This design was run with modified .lib files in place of the original ASAP7 PDK's. Gate delays, capacitances and power were changed (see the excerpt below), so these are not the results of the original ASAP7. The PDK's .lef, .gds and wire RC files are unchanged.

File: config.mk
export PLATFORM = asap7
export DESIGN_NAME = regfile_write_arbiter
export DESIGN_NICKNAME = d
export VERILOG_FILES = /design/src/rtl/regfile_write_arbiter.sv
export SDC_FILE = /design/constraint.sdc
export NUM_CORES = 1
export LEC_CHECK = 0
export BUFFER_PORTS_ARGS = -buffer_cell BUFx2_ASAP7_75t_R
export CAP_MARGIN = 40
export CORE_ASPECT_RATIO = 0.6
export CORE_MARGIN = 2.5
export CORE_UTILIZATION = 35
export CORNER = TC
export DETAILED_ROUTE_END_ITERATION = 8
export PLACE_DENSITY = 0.62
export SLEW_MARGIN = 15
export SYNTH_ARGS = -nofsm -noshare
export SYNTH_HDL_FRONTEND = slang
export SYNTH_SLANG_ARGS = --single-unit
export TC_NLDM_LIB_FILES = /design/modified/asap7sc7p5t_AO_RVT_TT_nldm_211120.lib /design/modified/asap7sc7p5t_INVBUF_RVT_TT_nldm_220122.lib /design/modified/asap7sc7p5t_OA_RVT_TT_nldm_211120.lib /design/modified/asap7sc7p5t_SIMPLE_RVT_TT_nldm_211120.lib /design/modified/asap7sc7p5t_SEQ_RVT_TT_nldm_220123.lib
File: constraint.sdc
# times in ps, capacitances in fF
create_clock -name clk -period 1540 [get_ports clk]
set_input_delay 462 -clock clk [delete_from_list [all_inputs] [get_ports clk]]
set_output_delay 462 -clock clk [all_outputs]
set_load 1 [all_outputs]
File: src/rtl/regfile_write_arbiter.sv
// rtl/regfile_write_arbiter.sv - two-requester round-robin write-port arbiter for a register bank (optional ZERO_REG_GUARD_EN)
module regfile_write_arbiter #(
    parameter int WIDTH  = 32,
    parameter int AWIDTH = 5
) (
    input  logic                     clk,
    input  logic                     reset,
    input  logic                     req0,
    input  logic [AWIDTH-1:0]        addr0,
    input  logic [WIDTH-1:0]         data0,
    output logic                     gnt0,
    input  logic                     req1,
    input  logic [AWIDTH-1:0]        addr1,
    input  logic [WIDTH-1:0]         data1,
    output logic                     gnt1,
    output logic                     wen,
    output logic [AWIDTH-1:0]        waddr,
    output logic [WIDTH-1:0]         wdata,
    output logic [(1<<AWIDTH)-1:0]   wdec,
    output logic [7:0]               collisions
);
    localparam int NREG = 1 << AWIDTH;

    // Tie-break priority: which requester wins when both ask in the same cycle.
    typedef enum logic {
        PRI_REQ0 = 1'b0,
        PRI_REQ1 = 1'b1
    } pri_t;

    pri_t               ptr;
    pri_t               ptr_next;
    logic               hs;
    logic               do_write;
    logic [AWIDTH-1:0]  sel_addr;
    logic [WIDTH-1:0]   sel_data;
    logic [NREG-1:0]    dec_next;
    logic               contended;

    // Zero-latency grants; nothing is granted while reset is held.
    always_comb begin
        gnt0 = 1'b0;
        gnt1 = 1'b0;
        if (!reset) begin
            gnt0 = req0 & (~req1 | (ptr == PRI_REQ0));
            gnt1 = req1 & (~req0 | (ptr == PRI_REQ1));
        end
    end

    // Winner mux, pointer advance and write qualification for the coming edge.
    always_comb begin
        hs        = gnt0 | gnt1;
        contended = req0 & req1;
        sel_addr  = gnt1 ? addr1 : addr0;
        sel_data  = gnt1 ? data1 : data0;
        ptr_next  = ptr;
        if (gnt0) begin
            ptr_next = PRI_REQ1;
        end else if (gnt1) begin
            ptr_next = PRI_REQ0;
        end
`ifdef ZERO_REG_GUARD_EN
        // Register 0 is hardwired: grant and rotate, but never strobe it.
        do_write = hs & (sel_addr != '0);
`else
        do_write = hs;
`endif
        dec_next = '0;
        if (do_write) begin
            dec_next[sel_addr] = 1'b1;
        end
    end

    // Priority pointer moves to the loser after every grant.
    always_ff @(posedge clk or posedge reset) begin
        if (reset) begin
            ptr <= PRI_REQ0;
        end else begin
            ptr <= ptr_next;
        end
    end

    // Registered write port; address and data hold when nothing is granted.
    always_ff @(posedge clk or posedge reset) begin
        if (reset) begin
            wen   <= 1'b0;
            waddr <= '0;
            wdata <= '0;
            wdec  <= '0;
        end else begin
            wen  <= do_write;
            wdec <= dec_next;
            if (hs) begin
                waddr <= sel_addr;
                wdata <= sel_data;
            end
        end
    end

    // Saturating contention counter.
    always_ff @(posedge clk or posedge reset) begin
        if (reset) begin
            collisions <= 8'd0;
        end else if (contended && (collisions != 8'hFF)) begin
            collisions <= collisions + 8'd1;
        end
    end
endmodule

File: asap7_excerpts/config.mk
# Some lines of asap7/config.mk
# The design's config.mk overrides what is set with ?=.
export DONT_USE_CELLS          = *x1p*_ASAP7* *xp*_ASAP7*
export DONT_USE_CELLS          += SDF* ICG*
export MIN_ROUTING_LAYER       ?= M2
export MIN_CLK_ROUTING_LAYER   ?= M4
export MAX_ROUTING_LAYER       ?= M7
File: asap7_excerpts/tech.lef
# Some lines of asap7/lef/asap7_tech_1x_201209.lef
LAYER M2
  TYPE ROUTING ;
  DIRECTION HORIZONTAL ;
  WIDTH 0.018 ;
  PITCH 0.045 0.036 ;
END M2
LAYER M3
  TYPE ROUTING ;
  DIRECTION VERTICAL ;
  PITCH 0.036 ;
  WIDTH 0.018 ;
END M3
LAYER M4
  TYPE ROUTING ;
  DIRECTION HORIZONTAL ;
  PITCH 0.048 ;
  WIDTH 0.024 ;
END M4
LAYER M5
  TYPE ROUTING ;
  DIRECTION VERTICAL ;
  PITCH 0.048 ;
  WIDTH 0.024 ;
END M5
LAYER M6
  TYPE ROUTING ;
  DIRECTION HORIZONTAL ;
  PITCH 0.064 ;
  WIDTH 0.032 ;
END M6
LAYER M7
  TYPE ROUTING ;
  DIRECTION VERTICAL ;
  PITCH 0.064 ;
  WIDTH 0.032 ;
  TYPE ROUTING ;
  DIRECTION VERTICAL ;
END M7
# Some lines of asap7/lef/asap7sc7p5t_28_R_1x_220121a.lef
SITE asap7sc7p5t
  CLASS CORE ;
  SIZE 0.054 BY 0.270 ;
END asap7sc7p5t
File: asap7_excerpts/setRC.tcl
# Some lines of asap7/setRC.tcl
# Resistance in kohm and capacitance in fF, per um of wire. Final timing uses extracted values instead.
set_layer_rc -layer M2 -resistance 4.62311E-02 -capacitance 1.84542E-01
set_layer_rc -layer M3 -resistance 3.63251E-02 -capacitance 1.53955E-01
set_layer_rc -layer M4 -resistance 2.03083E-02 -capacitance 1.89434E-01
set_layer_rc -layer M5 -resistance 1.93005E-02 -capacitance 1.71593E-01
set_layer_rc -layer M6 -resistance 1.18619E-02 -capacitance 1.76146E-01
set_layer_rc -layer M7 -resistance 1.25311E-02 -capacitance 1.47030E-01
set_wire_rc -signal -resistance 3.23151E-02 -capacitance 1.73323E-01
set_wire_rc -clock -resistance 5.13971E-02 -capacitance 1.44549E-01
File: asap7_excerpts/modified/cells.lib
/* Modified .lib (not the original ASAP7 values) */
/* An excerpt, not the whole library; the values are the modified ones that the flow read. It holds,
   for a selection of cell families, the type with the most total area after synthesis of run 1.
   Some cells of the worst setup path after synthesis of run 1 are included. Delay tables are given
   for some arcs of that path, cut to the rows and columns near its slews and loads. Further tables
   are examples, with their first few index points only. Units and nominal conditions, the same in
   each file, are given once. Other cells, attributes and tables are omitted. */
/* /design/modified/asap7sc7p5t_AO_RVT_TT_nldm_211120.lib (modified) */
library (asap7sc7p5t_AO_RVT_TT_nldm_211120) {
  delay_model : table_lookup;
  capacitive_load_unit (1,ff);
  leakage_power_unit : "1pW";
  time_unit : "1ps";
  voltage_unit : "1V";
  nom_voltage : 0.7;
  lu_table_template (delay_template_7x7_x1) {
    variable_1 : input_net_transition;
    variable_2 : total_output_net_capacitance;
  }
  power_lut_template (power_template_7x7_x1) {
    variable_1 : input_transition_time;
    variable_2 : total_output_net_capacitance;
  }
  cell (AO221x1_ASAP7_75t_R) {
    area : 0.1458;
    leakage_power () {
      value : 239.104;
    }
    pin (Y) {
      direction : output;
      function : "(A1 * A2) + (B1 * B2) + (C)";
      timing () {
        related_pin : "A1";
        timing_sense : positive_unate;
        timing_type : combinational;
        cell_rise (delay_template_7x7_x1) {
          index_1 ("5, 10");
          index_2 ("0.72, 1.44");
          values ( \
            "31.4899, 36.1698", \
            "33.2618, 37.9376" \
          );
        }
      }
      internal_power () {
        related_pin : "C";
        when : "(!A1 * !A2 * !B1 * !B2)";
        rise_power (power_template_7x7_x1) {
          index_1 ("5, 10");
          index_2 ("0.72, 1.44, 2.88");
          values ( \
            "0.117839, 0.122577, 0.127025", \
            "0.115008, 0.119543, 0.124304" \
          );
        }
      }
    }
    pin (A1) {
      direction : input;
      capacitance : 0.486067;
      rise_capacitance : 0.478869;
      fall_capacitance : 0.486067;
    }
    pin (A2) {
      direction : input;
      capacitance : 0.450734;
      rise_capacitance : 0.448454;
      fall_capacitance : 0.450734;
    }
    pin (B1) {
      direction : input;
      capacitance : 0.533371;
      rise_capacitance : 0.533174;
      fall_capacitance : 0.533371;
    }
    pin (B2) {
      direction : input;
      capacitance : 0.499503;
      rise_capacitance : 0.499503;
      fall_capacitance : 0.493787;
    }
    pin (C) {
      direction : input;
      capacitance : 0.496108;
      rise_capacitance : 0.48951;
      fall_capacitance : 0.496108;
    }
  }
}
/* /design/modified/asap7sc7p5t_INVBUF_RVT_TT_nldm_220122.lib (modified) */
library (asap7sc7p5t_INVBUF_RVT_TT_nldm_211120) {
  lu_table_template (delay_template_7x7_x1) {
    variable_1 : input_net_transition;
    variable_2 : total_output_net_capacitance;
  }
  cell (BUFx2_ASAP7_75t_R) {
    area : 0.0729;
    leakage_power () {
      value : 327.422;
    }
    pin (Y) {
      direction : output;
      function : "A";
    }
    pin (A) {
      direction : input;
      capacitance : 0.582364;
      rise_capacitance : 0.582364;
      fall_capacitance : 0.582311;
    }
  }
  cell (BUFx6f_ASAP7_75t_R) {
    area : 0.1458;
    pin (Y) {
      direction : output;
      function : "A";
      timing () {
        related_pin : "A";
        timing_sense : positive_unate;
        timing_type : combinational;
        cell_fall (delay_template_7x7_x1) {
          index_1 ("10, 20");
          index_2 ("46.08, 92.16");
          values ( \
            "75.2541, 119.309", \
            "81.3586, 125.329" \
          );
        }
      }
    }
    pin (A) {
      direction : input;
      capacitance : 1.31113;
      rise_capacitance : 1.30984;
      fall_capacitance : 1.31113;
    }
  }
  cell (INVx1_ASAP7_75t_R) {
    area : 0.04374;
    leakage_power () {
      value : 69.576;
    }
    pin (Y) {
      direction : output;
      function : "!A";
    }
    pin (A) {
      direction : input;
      capacitance : 0.51454;
      rise_capacitance : 0.51454;
      fall_capacitance : 0.514307;
    }
  }
  cell (INVx3_ASAP7_75t_R) {
    area : 0.0729;
    pin (Y) {
      direction : output;
      function : "!A";
      timing () {
        related_pin : "A";
        timing_sense : negative_unate;
        timing_type : combinational;
        cell_fall (delay_template_7x7_x1) {
          index_1 ("5, 10, 20");
          index_2 ("2.88, 5.76");
          values ( \
            "11.097, 16.4101", \
            "14.0207, 19.2924", \
            "18.4595, 25.1501" \
          );
        }
      }
    }
    pin (A) {
      direction : input;
      capacitance : 1.46649;
      rise_capacitance : 1.46556;
      fall_capacitance : 1.46649;
    }
  }
}
/* /design/modified/asap7sc7p5t_OA_RVT_TT_nldm_211120.lib (modified) */
library (asap7sc7p5t_OA_RVT_TT_nldm_211120) {
  lu_table_template (delay_template_7x7_x1) {
    variable_1 : input_net_transition;
    variable_2 : total_output_net_capacitance;
  }
  power_lut_template (power_template_7x7_x1) {
    variable_1 : input_transition_time;
    variable_2 : total_output_net_capacitance;
  }
  cell (OA21x2_ASAP7_75t_R) {
    area : 0.10206;
    leakage_power () {
      value : 241.838;
    }
    pin (Y) {
      direction : output;
      function : "(A1 * B) + (A2 * B)";
      timing () {
        related_pin : "A1";
        timing_sense : positive_unate;
        timing_type : combinational;
        cell_rise (delay_template_7x7_x1) {
          index_1 ("5, 10, 20");
          index_2 ("1.44, 2.88");
          values ( \
            "30.9213, 36.3277", \
            "33.1509, 38.5535", \
            "38.0036, 43.3243" \
          );
        }
      }
      internal_power () {
        related_pin : "B";
        when : "(!A1 * A2)";
        rise_power (power_template_7x7_x1) {
          index_1 ("5, 10");
          index_2 ("1.44, 2.88");
          values ( \
            "0.205958, 0.215911", \
            "0.201568, 0.21122" \
          );
        }
      }
    }
    pin (A1) {
      direction : input;
      capacitance : 0.471481;
      rise_capacitance : 0.465073;
      fall_capacitance : 0.471481;
    }
    pin (A2) {
      direction : input;
      capacitance : 0.497157;
      rise_capacitance : 0.496335;
      fall_capacitance : 0.497157;
    }
    pin (B) {
      direction : input;
      capacitance : 0.486756;
      rise_capacitance : 0.486756;
      fall_capacitance : 0.480344;
    }
  }
}
/* /design/modified/asap7sc7p5t_SIMPLE_RVT_TT_nldm_211120.lib (modified) */
library (asap7sc7p5t_SIMPLE_RVT_TT_nldm_211120) {
  lu_table_template (delay_template_7x7_x1) {
    variable_1 : input_net_transition;
    variable_2 : total_output_net_capacitance;
  }
  cell (AND2x2_ASAP7_75t_R) {
    area : 0.08748;
    leakage_power () {
      value : 229.173;
    }
    pin (Y) {
      direction : output;
      function : "(A * B)";
      timing () {
        related_pin : "A";
        timing_sense : positive_unate;
        timing_type : combinational;
        cell_fall (delay_template_7x7_x1) {
          index_1 ("40, 80, 160");
          index_2 ("1.44, 2.88, 5.76");
          values ( \
            "48.4109, 53.2452, 61.2918", \
            "63.4345, 68.6254, 77.0675", \
            "84.597, 90.3424, 99.3006" \
          );
        }
      }
    }
    pin (A) {
      direction : input;
      capacitance : 0.550992;
      rise_capacitance : 0.550992;
      fall_capacitance : 0.535917;
    }
    pin (B) {
      direction : input;
      capacitance : 0.600007;
      rise_capacitance : 0.599668;
      fall_capacitance : 0.600007;
    }
  }
  cell (NAND2x1_ASAP7_75t_R) {
    area : 0.08748;
    leakage_power () {
      value : 196.156;
    }
    pin (Y) {
      direction : output;
      function : "(!A) + (!B)";
      timing () {
        related_pin : "A";
        timing_sense : negative_unate;
        timing_type : combinational;
        cell_rise (delay_template_7x7_x1) {
          index_1 ("5, 10, 20");
          index_2 ("0.72, 1.44");
          values ( \
            "19.7165, 25.3485", \
            "22.9757, 28.7926", \
            "29.9263, 35.6335" \
          );
        }
      }
    }
    pin (A) {
      direction : input;
      capacitance : 0.851557;
      rise_capacitance : 0.851557;
      fall_capacitance : 0.820415;
    }
    pin (B) {
      direction : input;
      capacitance : 0.851685;
      rise_capacitance : 0.850405;
      fall_capacitance : 0.851685;
    }
  }
  cell (NOR2x1_ASAP7_75t_R) {
    area : 0.08748;
    leakage_power () {
      value : 88.6278;
    }
    pin (Y) {
      direction : output;
      function : "(!A * !B)";
      timing () {
        related_pin : "A";
        timing_sense : negative_unate;
        timing_type : combinational;
        cell_rise (delay_template_7x7_x1) {
          index_1 ("5, 10");
          index_2 ("0.72, 1.44");
          values ( \
            "10.6356, 13.8507", \
            "12.3586, 15.5991" \
          );
        }
      }
    }
    pin (A) {
      direction : input;
      capacitance : 1.19162;
      rise_capacitance : 1.14685;
      fall_capacitance : 1.19162;
    }
    pin (B) {
      direction : input;
      capacitance : 1.21044;
      rise_capacitance : 1.21044;
      fall_capacitance : 1.2075;
    }
  }
  cell (OR4x1_ASAP7_75t_R) {
    area : 0.10206;
    leakage_power () {
      value : 124.358;
    }
    pin (Y) {
      direction : output;
      function : "(A) + (B) + (C) + (D)";
      timing () {
        related_pin : "A";
        timing_sense : positive_unate;
        timing_type : combinational;
        cell_rise (delay_template_7x7_x1) {
          index_1 ("5, 10, 20");
          index_2 ("0.72, 1.44, 2.88");
          values ( \
            "16.8706, 20.7028, 27.9815", \
            "18.9892, 22.8032, 30.0888", \
            "22.6329, 26.4491, 33.7441" \
          );
        }
      }
    }
    pin (A) {
      direction : input;
      capacitance : 0.596175;
      rise_capacitance : 0.596175;
      fall_capacitance : 0.592498;
    }
    pin (B) {
      direction : input;
      capacitance : 0.551855;
      rise_capacitance : 0.541074;
      fall_capacitance : 0.551855;
    }
    pin (C) {
      direction : input;
      capacitance : 0.547777;
      rise_capacitance : 0.537029;
      fall_capacitance : 0.547777;
    }
    pin (D) {
      direction : input;
      capacitance : 0.567232;
      rise_capacitance : 0.554792;
      fall_capacitance : 0.567232;
    }
  }
  cell (TIEHIx1_ASAP7_75t_R) {
    area : 0.04374;
    leakage_power () {
      value : 1.08727;
    }
    pin (H) {
      direction : output;
      function : "1";
    }
  }
  cell (XNOR2x2_ASAP7_75t_R) {
    area : 0.16038;
    leakage_power () {
      value : 470.709;
    }
    pin (Y) {
      direction : output;
      function : "(A * B) + (!A * !B)";
      timing () {
        related_pin : "A";
        timing_sense : positive_unate;
        timing_type : combinational;
        when : "B";
        cell_rise (delay_template_7x7_x1) {
          index_1 ("5, 10");
          index_2 ("1.44, 2.88");
          values ( \
            "24.5785, 28.7265", \
            "25.8744, 30.0219" \
          );
        }
      }
    }
    pin (A) {
      direction : input;
      capacitance : 1.06019;
      rise_capacitance : 1.05555;
      fall_capacitance : 1.06019;
    }
    pin (B) {
      direction : input;
      capacitance : 1.02498;
      rise_capacitance : 1.02498;
      fall_capacitance : 0.910989;
    }
  }
}
/* /design/modified/asap7sc7p5t_SEQ_RVT_TT_nldm_220123.lib (modified) */
library (asap7sc7p5t_SEQ_RVT_TT_nldm_220123) {
  lu_table_template (delay_template_7x7) {
    variable_1 : input_net_transition;
    variable_2 : total_output_net_capacitance;
  }
  power_lut_template (passive_power_template_7x1) {
    variable_1 : input_transition_time;
  }
  cell (DFFASRHQNx1_ASAP7_75t_R) {
    area : 0.37908;
    leakage_power () {
      value : 530.941;
    }
    pin (QN) {
      direction : output;
      function : "IQN";
      timing () {
        related_pin : "CLK";
        timing_sense : non_unate;
        timing_type : rising_edge;
        cell_rise (delay_template_7x7) {
          index_1 ("5, 10");
          index_2 ("0.72, 1.44, 2.88");
          values ( \
            "76.4161, 84.1442, 96.8524", \
            "78.9859, 86.7114, 99.4283" \
          );
        }
      }
    }
    pin (CLK) {
      direction : input;
      capacitance : 0.486044;
      rise_capacitance : 0.486044;
      fall_capacitance : 0.484151;
      internal_power () {
        when : "(!D * !RESETN * !SETN * !QN)";
        rise_power (passive_power_template_7x1) {
          index_1 ("5, 10, 20");
          values ( \
            "0.38183, 0.377674, 0.370696" \
          );
        }
      }
    }
    pin (D) {
      direction : input;
      capacitance : 0.589763;
      rise_capacitance : 0.589763;
      fall_capacitance : 0.586693;
    }
    pin (RESETN) {
      direction : input;
      capacitance : 0.776779;
      rise_capacitance : 0.776779;
      fall_capacitance : 0.77419;
    }
    pin (SETN) {
      direction : input;
      capacitance : 1.13342;
      rise_capacitance : 1.1311;
      fall_capacitance : 1.13342;
    }
    ff (IQN,IQNN) {
      clear : "!SETN";
      clocked_on : "CLK";
      next_state : "!D";
      preset : "!RESETN";
    }
  }
}
(results with the modified .lib)
Cells and area after synthesis of run 1, for the excerpt's cell types.
Cells by type: DFFASRHQNx1 (count 79, area 29.947 um2); AO221x1 (count 36, area 5.249 um2); OA21x2 (count 41, area 4.184 um2); AND2x2 (count 46, area 4.024 um2); INVx1 (count 87, area 3.805 um2); BUFx2 (count 13, area 0.948 um2); BUFx6f (count 5, area 0.729 um2); NOR2x1 (count 7, area 0.612 um2); OR4x1 (count 5, area 0.510 um2); NAND2x1 (count 3, area 0.262 um2); XNOR2x2 (count 1, area 0.160 um2); INVx3 (count 1, area 0.073 um2); TIEHIx1 (count 1, area 0.044 um2); types not in the excerpt (19) (count 77, area 7.961 um2); total (count 402, area 58.510 um2).

Slew, load and delay along the worst setup path after synthesis of run 1. No wires, ideal clock.

Path type: input-to-output. Arrival at the input port: 462.0 ps.

Arc by arc: INVx3 (arc A to Y, edges rise to fall, input transition 0.0 ps, output load 3.42 fF, cell delay 9.2 ps, arrival at the output 471.2 ps); BUFx6f (arc A to Y, edges fall to fall, input transition 14.1 ps, output load 65.95 fF, cell delay 96.7 ps, arrival at the output 567.9 ps); AND2x2 (arc A to Y, edges fall to fall, input transition 140.4 ps, output load 1.59 fF, cell delay 80.0 ps, arrival at the output 647.9 ps).

Arrival: 647.9 ps. Required time: 1078.0 ps. Slack: 430.1 ps.

(results with the modified .lib)
==> results of run 1 <==
-- stage by stage --
stage | cell area (um^2) | std cells | setup slack (ps) | total power (uW) | utilization
2_1_floorplan | 61.9 | 480 | 430 | 119 | -
5_1_grt | 75.1 | 703 | 305 | 178 | 0.464
3_3_place_gp | 73.1 | 687 | 321 | 134 | 0.452
3_5_place_dp | 73.1 | 687 | 311 | 135 | 0.452
6_report | 75.1 | 703 | 319 | 172 | 0.464
4_1_cts | 75.1 | 703 | 312 | 173 | 0.464
-- metal layers --
layer	global-route usage	vias up
M7	0	-
M2	0.123	2418
M1	-	1705
M5	0.0272	0
M6	0	0
M3	0.0994	305
M4	0.0429	96
-- state kept, by name, indices dropped and copies added, names as in the netlist --
signal / cells
wdec: 32
collisions: 8
wdata: 32
ptr: 1
wen: 1
waddr: 5
-- worst register-to-register path, delay by kind of cell (launching register included) --
kind,cells,stage delay (ps)
AOI/OAI and AO/OA,1,57
DFF,1,122
buffers and inverters,1,111
and+or+nand+nor,3,198
-- path summary, 6_finish.rpt --
path | to | start | depth (start not counted) | slack, ps
setup / recovery | gnt1 | req0 | 5 | 319
hold / removal | collisions[0] | collisions[0] | 1 | 98
setup reg to reg | wdec[29] | ptr | 5 | 1023
hold reg to reg | collisions[0] | collisions[0] | 1 | 98
max in group asynchronous | wdec[17] | reset | 3 | 926
min in group asynchronous | waddr[3] | reset | 2 | 390
-- layout by cell type (no fill, tap or decap), drive strengths merged, types with 5 or more instances in the layout --
| cell type | count |
|---|---|
| AND2 | 46 |
| AND3 | 33 |
| AND5 | 6 |
| AO21 | 10 |
| AO221 | 36 |
| BUF | 170 |
| DFFASRHQN | 79 |
| INV | 96 |
| NOR2 | 7 |
| OA21 | 41 |
| OR4 | 5 |
| TIEHI | 79 |
-- power by group through the flow --
stage	logic, uW	registers (uW)	clock network (uW)
after global placement	49.2	85.0	0
after detailed placement	49.7	85.1	0
after CTS	49.9	82.6	40.9
after floorplan	34.7	84.4	0
after global routing	52.1	83.0	42.5
final	49.0	82.6	40.1
-- layout make-up --
type | instances | area [um^2]
well taps | 72 | 2.10
clock buffers | 9 | 0.919
multi-input cells | 205 | 21.7
tie cells | 79 | 3.46
flip-flops and latches | 79 | 29.9
clock inverters | 7 | 1.06
inverters | 91 | 4.10
fillers | 895 | 86.6
repair buffers | 161 | 11.8
-- synth_stat cells --
master / number / share of area
BUFx2: 13 / 0.016
OR3x2: 1 / 0.0017
NAND2x2: 1 / 0.0025
AND2x2: 46 / 0.069
NAND2x1: 3 / 0.0045
INVx4: 1 / 0.0015
OR2x2: 2 / 0.0030
OA211x2: 1 / 0.0020
INVx1: 87 / 0.065
AO21x2: 4 / 0.0070
BUFx12f: 2 / 0.0090
OR4x1: 5 / 0.0087
AND4x1: 2 / 0.0035
OR5x1: 1 / 0.0020
BUFx6f: 5 / 0.012
INVx2: 2 / 0.0020
DFFASRHQNx1: 79 / 0.51
OR3x1: 2 / 0.0030
INVx3: 1 / 0.0012
BUFx3: 6 / 0.0090
AO33x2: 2 / 0.0050
AND3x2: 19 / 0.033
AO21x1: 6 / 0.0090
AND3x1: 14 / 0.021
OAI21x1: 3 / 0.0060
AND5x1: 6 / 0.012
TIEHIx1: 1 / 0.00075
AO221x1: 36 / 0.090
XNOR2x2: 1 / 0.0027
AOI21x1: 2 / 0.0040
NOR2x1: 7 / 0.010
OA21x2: 41 / 0.072
-- cell families after synthesis --
family | count (synthesis) | synth area share
buffers and inverters | 117 | 0.116
AND/OR/NAND/NOR | 109 | 0.174
XOR/XNOR | 1 | 0.00274
flip-flops | 79 | 0.512
AO/OA/AOI/OAI | 95 | 0.194
other | 1 | 0.000748
==> metrics.txt, run 1 <==
number of synthesized register bits 79; CP top delay family simple AND/OR/NAND/NOR gates; total number of vias 4524; H-tree depth 3; delay of the slowest cell on the worst path 110 ps; Worst Path Required 1078 ps; WL/cell 2.31 um; pwr/cell area 2290 nW/um^2; FP Rows 36; fmax 819 MHz; Worst Clk Skew 7.94 ps; initial DRC count 147; first-pass GRT wire length 2420 um; status finished clean; Pleak 0.0950 uW; total die area 326 um^2; vias per cell 6.44; Final setup viols 0; Tmin final 1221 ps; Fin Hold WS 97.7 ps; nature of the critical path startpoint primary input; Nets 704; DRT M2 WL 599 um; M3 WL 670 um; Ys Warns 1; dpl hpwl 1250 um; total net switching power 49.7 uW; Clock Path Buffers 2; final wirelength 1620 um; Yosys cell types 32; Placer Congestion 0.513; CTS resizes 0; grt total ovfl 0; synthesis-to-finish area growth 28.3%; largest net degree at the start of global routing 49; DRT antenna net count 0; clock-pin slew on the worst setup and hold paths 46 ps; clk sink count 79; Period Utilization, post-route 0.793; Critical Path AT 759 ps; CTS Buf Count 9; Combinational Power Share 0.286; highest metal layer with signal wires M5; post-synthesis area per instance 0.146 um^2; maximum vdd drop 766 uV; GRT Total Usage 0.0589; M4 routed WL 230 um; Clock power frac 0.233; Antenna Cells 0; crit-path max FO 45; Seq pwr share 0.481; cell area after synthesis 58.5 um^2; Die Span X 21.7 um; Post-CTS Hold Fix Bufs 0; crit end category primary output; Setup Buffers After CTS 0; Switching Share 0.289; CTS tree done; die height 15.0 um; setup_tns 0 ps; final count of pins violating max slew 0; DRC 0; Rel. slew slack 0.295; Fin. Hold Viols 0; sequential fraction of the synthesis area 0.512; Worst Tran Pin Value 226 ps; CTS Root Cell BUFx4; port bufs 157; Placeable Area 162 um^2; unrepaired setup endpoints after global routing no; Cell Chain, Critical Path BUFx2 -> AND2x2 -> OR3x2 -> INVx4 -> BUFx2; Starting Density 0.362; Max-Cap Viols 0; share of layout cells above drive strength 1 0.474; vias in the first global route 4259; internal power 122 uW; I/O pins 158; kind of critical path primary input to primary output; CP max stage cell OR3x2; Pre-Repair DR Iteration Count 4; Buf/Inv on CP 3; worst min path class flip-flop to flip-flop; Post-Syn Instances 402; Clk Latency, worst-skew pair 121 ps; Top cell by count, worst path BUFx2
No activity file was read; power rests on OpenSTA's default activity.
==> run 2, diff against run 1 <==
clock period = 1230 ps   (was 1540 ps; I/O delays follow)
(results with the modified .lib)
==> metrics.txt, run 2 (synthesized netlist as in run 1, its figures left out) <==
grt total ovfl 0; synthesis-to-finish area growth 28.5%; Sequential cell area 29.9 um^2; share of layout cells above drive strength 1 0.474; vias in the first global route 4210; Placeable Area 162 um^2; most frequent cells in the layout 157 x BUFx2, 87 x INVx1, 79 x DFFASRHQNx1, 79 x TIEHIx1, 46 x AND2x2; largest net degree at the start of global routing 52; maximum vdd drop 852 uV; DRC 0; Starting Density 0.362; die height 15.0 um; Max-Cap Viols 0; Nets 704; nature of the critical path startpoint primary input; total die area 326 um^2; Placer Congestion 0.516; Antenna Cells 0; Worst Tran Pin Value 220 ps; clock-pin slew on the worst setup and hold paths 47 ps; kind of critical path primary input to primary output; FP Rows 36; Fin. Hold Viols 0; Setup Buffers After CTS 0; Final Util 0.465; Clock Path Buffers 2; Worst Path Required 861 ps; WL/cell 2.32 um; fmax 967 MHz; Largest regs wdata x32, wdec x32, collisions x8; fin area 75.2 um^2; DP Worst Slack 187 ps; worst min path class flip-flop to flip-flop; vias per cell 6.44; crit end category primary output; pwr/cell area 2910 nW/um^2; setup_tns 0 ps; first-pass GRT wire length 2450 um; unrepaired setup endpoints after global routing no; clk sink count 79; I/O pins 158; CTS resizes 0; Rel. slew slack 0.313; Worst Clk Skew 9.08 ps; Final setup viols 0; status finished clean; DRT antenna net count 0; Period Utilization, post-route 0.840; dpl hpwl 1250 um; total number of vias 4530; final wirelength 1630 um; Post-CTS Hold Fix Bufs 0; initial DRC count 135; Pre-Repair DR Iteration Count 4; Final Worst Setup Slack 196 ps; crit-path max FO 45; port bufs 157; Critical Path AT 665 ps; commonest non-fill, non-tap cell in the layout BUFx2; CTS Root Cell BUFx4; multi-input logic area 21.7 um^2; H-tree depth 3; filler instances 859; GRT Total Usage 0.0593; CTS Buf Count 9; Die Span X 21.7 um; Area after DPL 73.1 um^2; Tmin final 1034 ps; Clk Latency, worst-skew pair 123 ps; final count of pins violating max slew 0; CTS tree done; Pleak 0.0953 uW
-- run 2: final cells by class --
type	count	area share
tie	79	0.0460
timing repair buffer	161	0.157
clock inverter	7	0.0155
inverter	91	0.0545
sequential	79	0.398
clock buffer	9	0.0122
multi-input combinational	205	0.289
tap	72	0.0279
-- run 2: where the power goes --
group | internal [uW] | total, uW | leakage (uW) | switching (uW)
sequential | 97.3 | 103 | 0.0245 | 5.95
clock | 22.8 | 53.7 | 0.00396 | 30.9
combinational | 34.4 | 61.6 | 0.0669 | 27.1
total | 154 | 219 | 0.0953 | 64.0
-- run 2: stage by stage --
| stage | total power (uW) | hold slack (ps) | std cells |
|---|---|---|---|
| 3_5_place_dp | 169 | 95.3 | 687 |
| 4_1_cts | 221 | 94.6 | 703 |
| 6_report | 219 | 94.0 | 703 |
| 5_1_grt | 227 | 97.7 | 703 |
| 3_3_place_gp | 168 | 95.3 | 687 |
| 2_1_floorplan | 149 | 91.3 | 480 |
-- run 2: critical path: stages --
cell	delay [ps]
BUFx2	43
AND2x2	46
OR3x2	106
INVx4	44
BUFx2	52
-- run 2: final timing paths --
path / from / endpoint / slack, ps / cells after the start
worst max-delay path: req0 / gnt1 / 196 / 5
worst min-delay path: collisions[0] / collisions[0] / 94 / 1
worst max register to register: ptr / wdec[29] / 716 / 5
worst min register to register: collisions[0] / collisions[0] / 94 / 1
max in group asynchronous: reset / wdata[10] / 715 / 3
min in group asynchronous: reset / collisions[4] / 294 / 2
-- run 2: per-layer routing --
metal	wire [um]	up-vias	share of wire	track usage
M3	657	353	0.40	0.0972
M5	126	2	0.077	0.0290
M7	0	-	0	0
M4	252	92	0.15	0.0439
M2	596	2378	0.37	0.125
M1	-	1705	-	-
M6	0	0	0	0
==> run 3, diff against run 2 <==
clock period = 1055 ps   (was 1230 ps; I/O delays follow)
(results with the modified .lib)
==> metrics.txt, run 3 (synthesized netlist as in run 1, its figures left out) <==
Worst Clk Skew 7.08 ps; routing usage on M4 0.0413; final wirelength 1650 um; Seq pwr share 0.480; Starting Density 0.362; crit end category primary output; total die area 326 um^2; Nets 705; Combinational Power Share 0.285; cell count after placement 688; CTS Root Cell BUFx4; Largest regs wdata x32, wdec x32, collisions x8; Top Usage Layer GRT M2; Final setup viols 0; final count of pins violating max slew 0; Critical Path AT 521 ps; Cell Chain, Critical Path BUFx2 -> INVx4 -> AND2x2 -> BUFx2; FP Rows 36; vias per cell 6.46; total net switching power 72.7 uW; DRT antenna net count 0; M2 Use GR 0.124; H-tree depth 3; Placeable Area 162 um^2; initial DRC count 101; internal power 178 uW; Die Span X 21.7 um; total number of vias 4550; synthesis-to-finish area growth 27.9%; M3 WL 654 um; Worst Tran Pin Value 215 ps; status finished clean; Post-CTS Hold Fix Bufs 0; clock-pin slew on the worst setup and hold paths 47 ps; port bufs 157; most frequent cells in the layout 157 x BUFx2, 87 x INVx1, 79 x DFFASRHQNx1, 79 x TIEHIx1, 46 x AND2x2; first-pass GRT wire length 2430 um; CTS tree done; Placer Congestion 0.525; Clk Latency, worst-skew pair 119 ps; Switching Share 0.289; WL/cell 2.35 um; dpl hpwl 1280 um; Pleak 0.0957 uW; delay of the slowest cell on the worst path 65 ps; Rel. slew slack 0.329; unrepaired setup endpoints after global routing no; share of layout cells above drive strength 1 0.475; Tmin final 838 ps; Post-Layout Cell Count 704; Worst Path Required 739 ps; R2R setup slack 595 ps; nature of the critical path startpoint primary input; Setup Buffers After CTS 0; fmax 1190 MHz; CTS Buf Count 9; vias in the first global route 4139; total power draw 251 uW; M4 routed WL 232 um; Fin. Hold Viols 0; Max-Cap Viols 0; CP max stage cell AND2x2; Clock Path Buffers 2; Antenna Cells 0; Period Utilization, post-route 0.794; clk sink count 79; kind of critical path primary input to primary output; DRT M2 WL 619 um; Top cell by count, worst path BUFx2; setup_tns 0 ps; I/O pins 158; commonest non-fill, non-tap cell in the layout BUFx2; grt M3 use 0.0973; Pre-Repair DR Iteration Count 4; GRT Total Usage 0.0591; maximum vdd drop 1250 uV; crit-path max FO 24; worst min path class flip-flop to flip-flop; CTS resizes 0; largest net degree at the start of global routing 69; Clock power frac 0.235; DRC 0; grt total ovfl 0; pwr/cell area 3360 nW/um^2; die height 15.0 um
-- run 3: cell type report --
type                    instances  area (um^2)
tie cells                      79         3.46
flip-flops and latches         79         29.9
clock inverters                 7        0.685
clock buffers                   9        0.919
inverters                      91         4.10
multi-input cells             205         21.7
fillers                       884         86.8
well taps                      72         2.10
repair buffers                162         11.9
-- run 3: final timing paths --
kind | startpoint | endpoint | depth (start not counted)
setup / recovery | reset | gnt0 | 4
setup reg to reg | ptr | wdec[28] | 5
hold / removal | collisions[0] | collisions[0] | 1
min in group asynchronous | reset | collisions[4] | 2
hold reg to reg | collisions[0] | collisions[0] | 1
max in group asynchronous | reset | waddr[2] | 3
-- run 3: per-stage QoR --
step | util | cell area, um^2 | worst slack, ps | hold WS [ps]
floorplan | - | 61.9 | 236 | 91.3
global placement | 0.453 | 73.2 | 217 | 94.4
detailed placement | 0.453 | 73.2 | 217 | 98.2
CTS | 0.463 | 74.9 | 215 | 98.0
global route | 0.463 | 74.9 | 207 | 100
finish | 0.463 | 74.9 | 217 | 96.7
-- run 3: critical path, delay by kind of cell --
kind	cells	cell delay [ps]
buf+inv	3	135
simple gates	1	65
-- run 3: power groups by stage --
stage | Combinational (uW) | Sequential, uW | Clock (uW)
final | 71.6 | 121 | 58.9
after global routing | 76.1 | 122 | 63.0
after CTS | 73.0 | 121 | 59.9
after detailed placement | 72.7 | 124 | 0
after global placement | 72.2 | 124 | 0
after floorplan | 50.7 | 123 | 0
-- run 3: routing by layer --
metal | up-vias | part of all wire
M1 | 1707 | -
M5 | 2 | 0.088
M7 | - | 0
M4 | 102 | 0.14
M6 | 2 | 0
M2 | 2420 | 0.37
M3 | 317 | 0.40
